[src/rtl/cla_pipe_adder.sv]
// cla_pipe_adder: pipelined carry-lookahead adder/subtractor, one BLOCK-bit slice per stage with valid/ready flow control.
// Define CLA_PIPE_OVF_EN to add the signed-overflow output ovf.
module cla_pipe_adder #(
  parameter int WIDTH = 32,
  parameter int BLOCK = 8
) (
  input  logic             clk,
  input  logic             rst,
  input  logic             in_valid,
  output logic             in_ready,
  input  logic [WIDTH-1:0] a,
  input  logic [WIDTH-1:0] b,
  input  logic             cin,
  input  logic             sub,
  output logic             out_valid,
  input  logic             out_ready,
  output logic [WIDTH-1:0] sum,
  output logic             cout
`ifdef CLA_PIPE_OVF_EN
  ,
  output logic             ovf
`endif
);
  localparam int STAGES = WIDTH / BLOCK;
  localparam int GROUPS = BLOCK / 4;
  logic [WIDTH-1:0] a_q[STAGES], a_d[STAGES], b_q[STAGES], b_d[STAGES], s_q[STAGES], s_d[STAGES];
  logic [WIDTH-1:0] x_a[STAGES], x_b[STAGES], x_s[STAGES];
  logic             v_q[STAGES], v_d[STAGES], c_q[STAGES], c_d[STAGES], x_c[STAGES], x_v[STAGES];
  logic [BLOCK:0]   r[STAGES];
  logic             advance;
  // 4-bit CLA groups chained through group generate/propagate; returns {carry_out, sum}
  function automatic logic [BLOCK:0] cla_slice(input logic [BLOCK-1:0] x, y, input logic ci);
    logic [BLOCK-1:0] g, p;
    logic [BLOCK:0] c;
    logic [GROUPS:0] gc;
    logic [3:0] g4, p4;
    g = x & y;
    p = x ^ y;
    gc[0] = ci;
    for (int j = 0; j < GROUPS; j++) begin
      g4 = g[4*j +: 4];
      p4 = p[4*j +: 4];
      gc[j+1] = g4[3] | (p4[3] & g4[2]) | (&p4[3:2] & g4[1]) | (&p4[3:1] & g4[0]) | (&p4 & gc[j]);
    end
    c[0] = gc[0];
    for (int i = 0; i < BLOCK; i++)
      c[i+1] = ((i + 1) % 4 == 0) ? gc[(i+1)/4] : (g[i] | (p[i] & c[i]));
    return {c[BLOCK], p ^ c[BLOCK-1:0]};
  endfunction
  assign advance   = !(v_q[STAGES-1] && !out_ready);
  assign in_ready  = advance;
  assign out_valid = v_q[STAGES-1];
  assign sum       = s_q[STAGES-1];
  assign cout      = c_q[STAGES-1];
  always_comb begin
    x_a[0] = a;
    x_b[0] = sub ? ~b : b;
    x_c[0] = sub | cin;
    x_v[0] = in_valid;
    x_s[0] = '0;
    for (int k = 1; k < STAGES; k++) begin
      x_a[k] = a_q[k-1];
      x_b[k] = b_q[k-1];
      x_c[k] = c_q[k-1];
      x_v[k] = v_q[k-1];
      x_s[k] = s_q[k-1];
    end
    for (int k = 0; k < STAGES; k++) begin
      r[k]   = cla_slice(x_a[k][k*BLOCK +: BLOCK], x_b[k][k*BLOCK +: BLOCK], x_c[k]);
      a_d[k] = advance ? x_a[k] : a_q[k];
      b_d[k] = advance ? x_b[k] : b_q[k];
      s_d[k] = advance ? (x_s[k] | (WIDTH'(r[k][BLOCK-1:0]) << (k * BLOCK))) : s_q[k];
      c_d[k] = advance ? r[k][BLOCK] : c_q[k];
      v_d[k] = advance ? x_v[k] : v_q[k];
    end
  end
  always_ff @(posedge clk) begin
    a_q <= a_d;
    b_q <= b_d;
  end
  always_ff @(posedge clk) begin
    if (rst) begin
      for (int k = 0; k < STAGES; k++) begin
        v_q[k] <= 1'b0;
        s_q[k] <= '0;
        c_q[k] <= 1'b0;
      end
    end else begin
      v_q <= v_d;
      s_q <= s_d;
      c_q <= c_d;
    end
  end
`ifdef CLA_PIPE_OVF_EN
  logic ovf_q, ovf_d;
  // carry into the MSB recovered from the final slice's sum bit and operand bits
  always_comb
    ovf_d = advance ? (r[STAGES-1][BLOCK-1] ^ x_a[STAGES-1][WIDTH-1] ^ x_b[STAGES-1][WIDTH-1] ^ r[STAGES-1][BLOCK])
                    : ovf_q;
  always_ff @(posedge clk)
    ovf_q <= rst ? 1'b0 : ovf_d;
  assign ovf = ovf_q;
`endif
endmodule

[config.mk]
export PLATFORM = ihp-sg13g2
export DESIGN_NAME = cla_pipe_adder
export DESIGN_NICKNAME = d
export VERILOG_FILES = /design/src/rtl/cla_pipe_adder.sv
export SDC_FILE = /design/constraint.sdc
export NUM_CORES = 1
export LEC_CHECK = 0
export BUFFER_PORTS_ARGS = -buffer_cell sg13g2_buf_2
export CORE_ASPECT_RATIO = 0.75
export CORE_MARGIN = 20
export CORE_UTILIZATION = 60
export CTS_CLUSTER_SIZE = 7
export DETAILED_ROUTE_END_ITERATION = 8
export PLACE_DENSITY_LB_ADDON = 0.25
export SLEW_MARGIN = 10
export SYNTH_ARGS = -nofsm -noshare
export SYNTH_HDL_FRONTEND = slang
export SYNTH_SLANG_ARGS = --single-unit
[constraint.sdc]
create_clock -name clk -period 2.2 [get_ports clk]
set_clock_uncertainty 0.15 [all_clocks]
set_input_delay 0.55 -clock clk [delete_from_list [all_inputs] [get_ports clk]]
set_output_delay 0.55 -clock clk [all_outputs]
set_load 0.005 [all_outputs]
=== After elaboration in Yosys (flattened, before gate mapping) ===
Index checks and enable logic that the tools add are counted.

* Multiplexer cells: 1
* Bitwise operators: 129
* Reductions and logical operators: 27

{| class="wikitable"
|+ Operator list
! cell !! count
|-
| bitwise XOR 8 bit || 8
|-
| OR 1 bit || 57
|-
| bitwise AND 1 bit || 56
|-
| bitwise AND 8 bit || 4
|-
| two-way mux 32 bit || 1
|-
| NOT 32 bit || 1
|-
| OR 32 x 24 -> 32 bit || 1
|-
| OR 32 bit || 1
|-
| AND reduction 4 bit || 8
|-
| AND reduction 3 bit || 8
|-
| OR 8 x 16 -> 16 bit || 1
|-
| AND reduction 2 bit || 8
|-
| logical NOT 1 bit || 2
|-
| logical AND 1 bit || 1
|}

* Register bits after elaboration: 304
* Output and inout port bits: 35
* Logic and storage cells: 175

=== Longest topological paths before layout ===
Gate-level depths: netlist of the first run.

* Depth after elaboration: 15
* Gate-level depth with buffers: 9
* Gate-level depth less buffers: 7

=== Least setup slack after synthesis of the first run ===
OpenSTA, ideal clock, no wires.

* Path type: input to output
* Start: in out_ready
* End: out in_ready
* Arrival: 1.079 ns
* Data required time: 1.500 ns
* Path slack: 0.421 ns
* Cell stages on the path: 5
* Path through: nor2b_1 -> inv_1 -> buf_1 -> buf_1 -> buf_1

* Longest elaborated chain between the ends: 3

{| class="wikitable"
|+ Ends and longest elaborated chain
! item !! line !! RTL
|-
| start: declaration || 16 || <nowiki>input logic out_ready,</nowiki>
|-
| logical NOT 1 bit || 50 || <nowiki>assign advance = !(v_q[STAGES-1] && !out_ready);</nowiki>
|-
| logical AND 1 bit || 50 ||
|-
| logical NOT 1 bit || 50 ||
|-
| end: declaration || 10 || <nowiki>output logic in_ready,</nowiki>
|}

No other way between the ends.

=== Final worst setup path of the first run ===
* Start: reg b_q[104] (netlist name)
* End: reg c_q[2] (netlist name)

* Longest elaborated chain between the ends: 6
* Elaborated cells between the ends (all ways): 9
* Those cells by class: 8 x bitwise; 1 x reduce/logical

{| class="wikitable"
|+ Ends and longest elaborated chain
! item !! line !! RTL
|-
| start: declaration || 26 || <nowiki>logic [WIDTH-1:0] a_q[STAGES], a_d[STAGES], b_q[STAGES], b_d[STAGES], s_q[STAGES], s_d[STAGES];</nowiki>
|-
| start signal: assignment || 79 || <nowiki>b_q <= b_d;</nowiki>
|-
| bitwise XOR 8 bit or bitwise AND 8 bit (tied branches) || 38, 37 ||
|-
| AND reduction 4 bit or bitwise AND 1 bit (tied branches) || 43 || <nowiki>gc[j+1] = g4[3] | (p4[3] & g4[2]) | (&p4[3:2] & g4[1]) | (&p4[3:1] & g4[0]) | (&p4 & gc[j]);</nowiki>
|-
| bitwise AND 1 bit or OR 1 bit (tied branches) || 43 ||
|-
| OR 1 bit * || 43 ||
|-
| bitwise AND 1 bit * || 43 ||
|-
| OR 1 bit * || 43 ||
|-
| end signal: indexed assignment || 86 || <nowiki>c_q[k] <= 1'b0;</nowiki>
|-
| end signal: assignment || 91 || <nowiki>c_q <= c_d;</nowiki>
|-
| end: declaration || 28 || <nowiki>logic v_q[STAGES], v_d[STAGES], c_q[STAGES], c_d[STAGES], x_c[STAGES], x_v[STAGES];</nowiki>
|}

Mark *: on every way between the ends. The rest lies on a longest branch, timed or not.
A chain may end at the register's enable or synchronous reset.

==> results of run 1 <==
## layer usage
layer   global-route usage (%)  up-vias  part of all wire, %
Metal3                    14.8       87                   46
Metal1                       -     3864                    -
Metal2                    21.7     3094                   53
Metal5                       0        -                    0
Metal4                       0        0                  1.2
## layout make-up
class	count	area, sq um
inverter	17	92.5
clock buffer	49	1500
tie	184	1340
multi-input combinational	679	6980
fill	1168	6530
clock inverter	8	43.5
timing repair buffer	181	1550
sequential	184	9010
## kinds of logic after synthesis
group,count (synthesis),synth area share (%)
mux,68,7.29
other cells,1,0.0429
xor+xnor,84,7.21
compound gates,197,11.2
flops,184,53.3
buf+inv,126,5.43
simple gates,330,15.6
## critical path, stage by stage (launching register included)
cell and delay, ns:
dfrbpq_1 0.24, o21ai_1 0.15, a21o_1 0.16, a221oi_1 0.31
o21ai_1 0.24, o21ai_1 0.14, a221oi_1 0.12, nor4_2 0.10
## where the power goes
| part | total [mW] | internal (mW) | switching (mW) |
|---|---|---|---|
| sequential | 5.04 | 4.88 | 0.160 |
| clock | 3.21 | 2.17 | 1.05 |
| combinational | 0.795 | 0.380 | 0.415 |
## per-stage QoR
stage / hold WS (ns) / setup slack (ns)
5_1_grt: 0.145 / 0.334
6_report: 0.132 / 0.450
4_1_cts: 0.134 / 0.462
3_5_place_dp: 0.125 / 0.316
3_3_place_gp: 0.122 / 0.331
2_1_floorplan: 0.112 / 0.421
## state kept, by name, summed over array words and instances (netlist names)
name	count
v_q	3
sum	32
cout	1
b_q	48
c_q	3
a_q	48
out_valid	1
s_q	48
## synthesized netlist by cell type, drive strengths merged
| cell | instances | area, sq um |
|---|---|---|
| tiehi | 1 | 7.26 |
| nor3 | 19 | 172 |
| nor2 | 66 | 479 |
| nor2b | 9 | 81.6 |
| o21ai | 70 | 635 |
| nor4 | 4 | 54.4 |
| mux2 | 68 | 1230 |
| nand2b | 6 | 54.4 |
| xor2 | 14 | 203 |
| xnor2 | 70 | 1020 |
| nand4 | 8 | 87.1 |
| a22oi | 10 | 108 |
| a21o | 11 | 140 |
| and4 | 1 | 14.5 |
| and2 | 8 | 72.6 |
| nand3b | 4 | 50.8 |
| buf | 109 | 826 |
| a21oi | 97 | 880 |
| nand3 | 17 | 154 |
| a221oi | 9 | 131 |
| and3 | 4 | 50.8 |
| or3 | 3 | 38.1 |
| dfrbpq | 184 | 9010 |
| or2 | 6 | 54.4 |
| nand2 | 175 | 1270 |
| inv | 17 | 92.5 |
## worst max-delay path by stage
stage                             from              endpoint  slack [ns]
floorplan                    out_ready              in_ready        0.42
global placement             out_ready  s_q[50]$_SDFFE_PP0N_        0.33
detailed placement           out_ready  s_q[50]$_SDFFE_PP0N_        0.32
CTS                 b_q[104]$_DFFE_PN_   c_q[2]$_SDFFE_PP0N_        0.46
global route        b_q[104]$_DFFE_PN_   c_q[2]$_SDFFE_PP0N_        0.33
finish              b_q[104]$_DFFE_PN_   c_q[2]$_SDFFE_PP0N_        0.45
==> summary.md, run 1 <==
| Metric | Value |
|---|---|
| # DRC | 0 |
| Setup TNS | 0 ns |
| Worst Path Required | 2.28 ns |
| Most frequent cells in the layout | dfrbpq_1, tiehi, nand2_1 |
| Clk buf depth | 3 |
| Metal3 routed WL | 13100 um |
| ANT cells | 0 |
| Tap Count | 0 |
| Failing checks | fanout limit |
| Max rail drop VDD | 0.00785 V |
| Pins over their fanout limit | 1 |
| Die area | 0.0434 sq mm |
| CP max FO | 5 |
| Status | complete, but fails checks |
| TritonCTS clock tree | built |
| Dpl hpwl | 22400 um |
| R2R Setup Slk | 0.45 ns |
| CTS Buf Count | 49 |
| Final nets | 1366 |
| Crit start category | flop |
| GRT Residual Overflow | 0 |
| Final wirelength | 28800 um |
| Worst-margin pin slew | 0.334 ns |
| Synth warnings | 1 |
| CTS resizes | 0 |
| Layout area overhead | 21.3% |
| DR WL/cell | 22.1 um |
| Crit. End Element | flop |
| Synth Instances | 990 |
| Largest net degree at the start of global routing | 17 |
| Metal4 wire length | 353 um |
| Final min period | 1.75 ns |
| Vias/cell | 5.41 |
| Post-DP Area | 0.0190 sq mm |
| First-pass GRT wire length | 46000 um |
| CTS H-tree depth | 5 |
| Post-synthesis sequential area ratio | 53.3% |
| Drt first pass iters | 4 |
| Non-filler cells, final | 1302 |
| Port Buffers | 104 |
| Power density over cell area | 441 mW/mm^2 |
| Vias in the first global route | 7370 |
| Hold path start | b_q[116]$_DFFE_PN_ |
| Final Slew Violations | 0 |
| Hold Vio Cnt, Final | 0 |
| Die Width | 234 um |
| CP arrival | 1.83 ns |
| Final setup fails | 0 |
| Total power | 9.05 mW |
| RD Place Congestion | 0.522 |
| Clk Tree Root Cell | buf_8 |
| CP Class | reg -> reg |
| Sink Count | 184 |
| Worst r2r src | b_q[104]$_DFFE_PN_ |
| P_leak | 540 nW |
| Via count | 7045 |
| Max-cap viol count | 0 |
| Row cnt | 37 |
| Hold endpoint | b_q[116]$_DFFE_PN_ |
| Post-CTS Setup Bufs | 0 |
| Boundary Pins | 105 |
| Initial core utilization | 62.5% |
| DR iter-0 viols | 355 |
| Die Ht | 185 um |
| Hold Buf Count CTS | 0 |
| Detail Route Antenna Nets | 0 |
| F_max | 572 MHz |
| Mapped cell area | 0.0169 sq mm |
| Finished Core Util | 75.9% |
| Initial antenna violation count | 0 |
| Clk slew on worst S/H paths | 0.03 ns |
| Worst flop-to-flop path endpoint | c_q[2]$_SDFFE_PP0N_ |
| Metal2 wire length | 15300 um |
| Min-Delay Path Class | reg -> reg |
| WHS Path Cells | 2 |
| Share of layout cells above drive strength 1 | 12.5% |
| Yosys reg bits | 184 |
| Yosys cell types | 29 |
| Worst slew margin | 86.7% |
| Tot GR Track Use | 8.93% |
| Cells after DPL | 1245 |
| Avg Cell Area, Syn | 17.1 sq um |
| Core footprint | 0.0271 sq mm |
| Cell area after layout | 0.0205 sq mm |
| Unrepaired setup endpoints after global routing | false |
| Crit share post-route | 79.5% |
| Worst-Skew Late Latency | 0.37 ns |
| R2r worst-path depth | 7 |
(Power assumes the default switching activity.)
==> run 2: changes to the inputs <==
- CORE_UTILIZATION: 60 -> 59
- clock period: 2.2 -> 1.7 ns (I/O delays scaled with it)
==> run 2 against run 1 <==
The run still ends with fanout limit unresolved. Power grew 30%. Hold slack got worse by 0.055 ns. Setup slack lost 0.34 ns. Wire length is 2.0% higher. Combinational power rose by 32%. Critical endpoint is now s_q[78]$_SDFFE_PP0N_. Sequential share of layout area shrank 0.38 points. Die area is 1.4% higher.
==> summary.md, run 2 (synthesis results as in run 1) <==
| Metric | Value |
|---|---|
| Vias in the first global route | 7527 (+2.1%) |
| Final nets | 1383 (+1.2%) |
| Max-cap viol count | 0 (unchanged) |
| Worst-margin pin slew | 0.307 ns (-0.0269 ns) |
| # DRC | 0 (unchanged) |
| Crit start category | flop |
| Min-Delay Path Class | in -> reg |
| Die Ht | 187 um (+0.66%) |
| Initial core utilization | 60.3% (-2.2 points) |
| CP max FO | 5 (unchanged) |
| Final min period | 1.59 ns (-0.156 ns) |
| P_leak | 599 nW (+11%) |
| Port Buffers | 104 (unchanged) |
| Hold path start | a[12] |
| Metal4 wire length | 525 um (+49%) |
| Tap Count | 0 (unchanged) |
| Crit share post-route | 93.7% (+14 points) |
| Post-DP Area | 0.0191 sq mm (+0.75%) |
| Die Width | 236 um (+0.70%) |
| Crit. End Element | flop |
| Unrepaired setup endpoints after global routing | false |
| Final setup fails | 0 (unchanged) |
| RD Place Congestion | 0.524 (+0.42%) |
| GRT Residual Overflow | 0 (unchanged) |
| F_max | 627 MHz (+9.8%) |
| Cell area after layout | 0.0207 sq mm (+0.88%) |
| Worst slew margin | 87.7% (+1.1 points) |
| DR WL/cell | 22.3 um (+0.72%) |
| First-pass GRT wire length | 46600 um (+1.2%) |
| Pins over their fanout limit | 1 (unchanged) |
| CTS Buf Count | 49 (unchanged) |
| Setup TNS | 0 ns (unchanged) |
| Largest net degree at the start of global routing | 17 (unchanged) |
| Metal3 routed WL | 13600 um (+3.1%) |
| CP arrival | 1.68 ns (-0.15 ns) |
| Failing checks | fanout limit |
| Detail Route Antenna Nets | 0 (unchanged) |
| Max rail drop VDD | 0.0155 V (+97%) |
| Most frequent cells in the layout | dfrbpq_1, tiehi, nand2_1 |
| DR iter-0 viols | 383 (+7.9%) |
| Setup WS post-layout | 0.106 ns (-0.344 ns) |
| Layout area overhead | 22.4% |
| Power density over cell area | 566 mW/mm^2 (+28%) |
| Largest regs | a_q: 48 flops, b_q: 48 flops, s_q: 48 flops |
| CP Class | reg -> reg |
| Finished Core Util | 73.8% (-2.1 points) |
| TritonCTS clock tree | built |
| Clk slew on worst S/H paths | 0.03 ns (about the same) |
| Share of layout cells above drive strength 1 | 13.3% (+0.82 points) |
| Boundary Pins | 105 (unchanged) |
| Final Slew Violations | 0 (unchanged) |
| Clk buf depth | 3 (unchanged) |
| Worst slack, placed | -0.00929 ns (-0.325 ns) |
| Clk Tree Root Cell | buf_8 |
| CP startpoint | b_q[104]$_DFFE_PN_ |
| Core footprint | 0.0281 sq mm (+3.7%) |
| Top layer in use | Metal5 |
| Drt first pass iters | 5 (+1) |
| Worst-Skew Late Latency | 0.37 ns (about the same) |
| Die area | 0.0440 sq mm (+1.4%) |
| Row cnt | 38 (+2.7%) |
| Initial antenna violation count | 0 (unchanged) |
| Status | complete, but fails checks |
| Worst r2r src | b_q[104]$_DFFE_PN_ |
| Via count | 7187 (+2.0%) |
| CTS H-tree depth | 5 (unchanged) |
| Final wirelength | 29400 um (+2.0%) |
| Dpl hpwl | 22500 um (+0.54%) |
| ANT cells | 0 (unchanged) |
| Hold Vio Cnt, Final | 0 (unchanged) |
| Tot GR Track Use | 8.99% (+0.058 points) |
| Worst Path Required | 1.79 ns (-0.49 ns) |
| Metal2 wire length | 15300 um (-0.24%) |
| Vias/cell | 5.45 (+0.70%) |
| Sink Count | 184 (unchanged) |
-- run 2: path summary, 6_finish.rpt --
path	end	slack, ns	cells after the start
hold reg to reg	b_q[116]$_DFFE_PN_	0.13	2
setup reg to reg	s_q[78]$_SDFFE_PP0N_	0.11	9
setup / recovery	s_q[78]$_SDFFE_PP0N_	0.11	9
hold / removal	a_q[108]$_DFFE_PN_	0.08	3
-- run 2: worst max-delay path, cell delays in order, from the launching register on --
cell and delay, ns:
dfrbpq_1 0.23, o21ai_1 0.19, a21o_1 0.18, a221oi_1 0.10, buf_1 0.10, o21ai_1 0.17, buf_2 0.14, xnor2_1 0.09
nor2_1 0.05, nor3_1 0.08
-- run 2: cell type report --
type / instances / area, sq um
sequential: 184 / 9010
fill: 1240 / 7360
multi-input combinational: 679 / 6980
timing repair buffer: 198 / 1730
clock buffer: 49 / 1500
tie: 184 / 1340
inverter: 17 / 94.3
clock inverter: 8 / 43.5
-- run 2: where the power goes --
part	internal (mW)	total (mW)	switching (mW)
logic	0.506	1.05	0.545
registers	6.32	6.53	0.211
clock network	2.80	4.14	1.34
-- run 2: metal layers --
metal   global-route usage, %  up-vias
Metal2                   21.6     3168
Metal3                   15.1      117
Metal4                 0.0306        3
Metal5                      0        -
Metal1                      -     3899
-- run 2: timing repair --
action                     4_1_cts  5_1_grt
setup endpoints to repair        0        5
hold endpoints to repair         0        0
hold buffers                     0        0
resized for setup                0        1
setup buffers                    0        5
-- run 2: stage by stage --
stage	instances	total power, mW	hold WS [ns]
6_report	1319	11.7	0.0766
5_1_grt	1319	12.1	0.0422
4_1_cts	1314	11.8	0.0578
3_5_place_dp	1257	7.60	0.126
3_3_place_gp	1257	7.56	0.121
2_1_floorplan	1173	7.28	0.112
==> run 3: changes to the inputs <==
- CORE_ASPECT_RATIO: 0.75 -> unset
- clock period: 1.7 -> 1.55 ns (I/O delays scaled with it)
==> run 3 against run 2 <==
The run ends with fanout limit, setup timing unresolved. Highest routed layer is now Metal4. Die area fell by 0.32%. Fmax is 2.4% higher. Largest power group unchanged. Cell count increased by 2.8%.
==> summary.md, run 3 (synthesis results as in run 1) <==
| Metric | Value |
|---|---|
| Most common cell after layout, fill and taps aside | tiehi |
| Grt Metal3 use | 12.8% (-2.2 points) |
| # DRC | 0 (unchanged) |
| Largest net degree at the start of global routing | 17 (unchanged) |
| GRT Residual Overflow | 0 (unchanged) |
| Boundary Pins | 105 (unchanged) |
| Via count | 7198 (+0.15%) |
| RD Place Congestion | 0.519 (-0.90%) |
| CP delay by family, top | compound AO/OA/AOI/OAI gates |
| Die Ht | 209 um (+12%) |
| Slowest stage cell, crit path | dfrbpq_1 |
| Worst-Skew Late Latency | 0.37 ns (about the same) |
| First-pass GRT wire length | 45800 um (-1.7%) |
| Share of layout cells above drive strength 1 | 14.9% (+1.6 points) |
| Largest regs | a_q: 48 flops, b_q: 48 flops, s_q: 48 flops |
| Detail Route Antenna Nets | 0 (unchanged) |
| R2R Setup Slk | -0.006 ns (-0.11 ns) |
| Pins over their fanout limit | 1 (unchanged) |
| Worst path max stage delay | 0.22 ns (about the same) |
| Worst slew margin | 88.7% (+0.93 points) |
| Min-Delay Path Class | in -> reg |
| Die area | 0.0438 sq mm (-0.32%) |
| Post-DP Area | 0.0194 sq mm (+1.6%) |
| CTS H-tree depth | 5 (unchanged) |
| Routing usage on Metal4 | 0% (-0.031 points) |
| FILL cells | 1237 (-0.24%) |
| WHS Path Cells | 2 (-1) |
| ANT cells | 0 (unchanged) |
| Most frequent cells in the layout | tiehi, dfrbpq_1, nand2_1 |
| DR iter-0 viols | 270 (-30%) |
| Final nets | 1420 (+2.7%) |
| Worst-margin pin slew | 0.284 ns (-0.0234 ns) |
| Failing checks | fanout limit, setup timing |
| Final min period | 1.56 ns (-0.0379 ns) |
| Tot GR Track Use | 8.73% (-0.26 points) |
| Dpl hpwl | 21700 um (-3.6%) |
| P_leak | 575 nW (-4.0%) |
| Status | complete, but fails checks |
| Metal2 Use GR | 23.3% (+1.7 points) |
| Clk Tree Root Cell | buf_8 |
| Port Buffers | 104 (unchanged) |
| Hold path start | a[20] |
| TritonCTS clock tree | built |
| Row cnt | 44 (+16%) |
| Max-cap viol count | 0 (unchanged) |
| CP max FO | 4 (-1) |
| Total power | 12.9 mW (+9.9%) |
| Worst slack, placed | -0.125 ns (-0.116 ns) |
| Max rail drop VDD | 0.0105 V (-32%) |
| F_max | 643 MHz (+2.4%) |
| Worst path bufs/invs | 2 (unchanged) |
| Die Width | 209 um (-11%) |
| Vias/cell | 5.31 (-2.6%) |
| CP Class | reg -> reg |
| Cell area after layout | 0.0212 sq mm (+2.2%) |
| Worst r2r src | c_q[3]$_SDFFE_PP0N_ |
| Clk buf depth | 3 (unchanged) |
| Cell breakdown of the critical path | o21ai_1 -> a21o_1 -> a221oi_1 -> buf_1 -> buf_1 -> a221oi_1 -> o21ai_1 -> nand3_1 -> a21oi_2 |
| Clk slew on worst S/H paths | 0.03 ns (about the same) |
| Gr busiest metal | Metal2 |
| Final setup fails | 1 (+1) |
| Core footprint | 0.0281 sq mm (+0.14%) |
| Worst Path Required | 1.65 ns (-0.14 ns) |
| R2r worst-path depth | 9 (unchanged) |
| Crit. End Element | flop |
| Hold endpoint | a_q[116]$_DFFE_PN_ |
| Initial core utilization | 60.2% (-0.086 points) |
| Power density over cell area | 609 mW/mm^2 (+7.5%) |
| CTS Buf Count | 49 (unchanged) |
| Final wirelength | 28300 um (-3.9%) |
| Worst flop-to-flop path endpoint | s_q[77]$_SDFFE_PP0N_ |
| Crit start category | flop |
| CP arrival | 1.66 ns (-0.02 ns) |
| Final Slew Violations | 0 (unchanged) |
| Layout area overhead | 25.1% |
| Setup WS post-layout | -0.00574 ns (-0.112 ns) |
| Tap Count | 0 (unchanged) |
| Unrepaired setup endpoints after global routing | true |
| Vias in the first global route | 7435 (-1.2%) |
| Sink Count | 184 (unchanged) |
| Drt first pass iters | 4 (-1) |
| DR WL/cell | 20.8 um (-6.5%) |
| Initial antenna violation count | 0 (unchanged) |
| Hold Vio Cnt, Final | 0 (unchanged) |
| Crit share post-route | 100% (+6.6 points) |
[run 3: cell count changes in the layout (fill, tap and decap cells not counted), sizes merged]
cell	change
buf	+34
dlygate4sd3	+3
[run 3: power by group]
group / switching [mW] / total, mW / internal, mW
Clock: 1.48 / 4.56 / 3.08
Sequential: 0.213 / 7.15 / 6.94
Combinational: 0.593 / 1.18 / 0.589
Total: 2.28 / 12.9 / 10.6
[run 3: worst max path at each step]
stage,startpoint,endpoint,cells past startpoint
2_1_floorplan,b[0],s_q[103]$_SDFFE_PP0N_,8
3_3_place_gp,b[0],s_q[103]$_SDFFE_PP0N_,8
3_5_place_dp,b[0],c_q[3]$_SDFFE_PP0N_,8
4_1_cts,a_q[104]$_DFFE_PN_,c_q[2]$_SDFFE_PP0N_,7
5_1_grt,a_q[104]$_DFFE_PN_,s_q[77]$_SDFFE_PP0N_,10
6_report,c_q[3]$_SDFFE_PP0N_,s_q[77]$_SDFFE_PP0N_,9
[run 3: what timing repair did]
item | CTS | global route
hold buffers | 2 | 1
endpoints found under the hold margin | 2 | 1
setup buffers | 4 | 6
endpoints found under the setup margin | 4 | 7
pin swaps | 6 | 13
resized for setup | 7 | 8
[run 3: area by class of cell]
type | instances | area [sq um] | area share (%)
tie | 184 | 1340 | 6.31
sequential | 184 | 9020 | 42.6
timing repair buffer | 235 | 2140 | 10.1
inverter | 17 | 94.3 | 0.446
clock inverter | 8 | 43.5 | 0.206
clock buffer | 49 | 1500 | 7.11
multi-input combinational | 679 | 7030 | 33.2
[run 3: metrics by stage]
step	TNS [ns]	util [%]	std cells	hold WS (ns)
2_1_floorplan	0	-	1173	0.112
6_report	-0.00574	75.3	1356	0.0512
3_3_place_gp	-0.0668	69.1	1287	0.119
4_1_cts	-0.0408	74.9	1350	0.00263
3_5_place_dp	-0.276	69.1	1287	0.121
5_1_grt	-0.532	75.3	1356	0.00839
[run 3: worst register-to-register path, stage by stage, from the launching register on]
cell      delay [ns]
dfrbpq_1        0.22
o21ai_1         0.13
a21o_1          0.14
a221oi_1        0.21
buf_1           0.13
buf_1           0.07
a221oi_1        0.05
o21ai_1         0.12
nand3_1         0.13
a21oi_2         0.07
[run 3: layer usage]
layer / share of wire (%) / vias up / wire length, um
Metal5: 0 / - / 0
Metal4: 1.3 / 0 / 377
Metal3: 41 / 92 / 11600
Metal2: 58 / 3136 / 16300
Metal1: - / 3970 / -
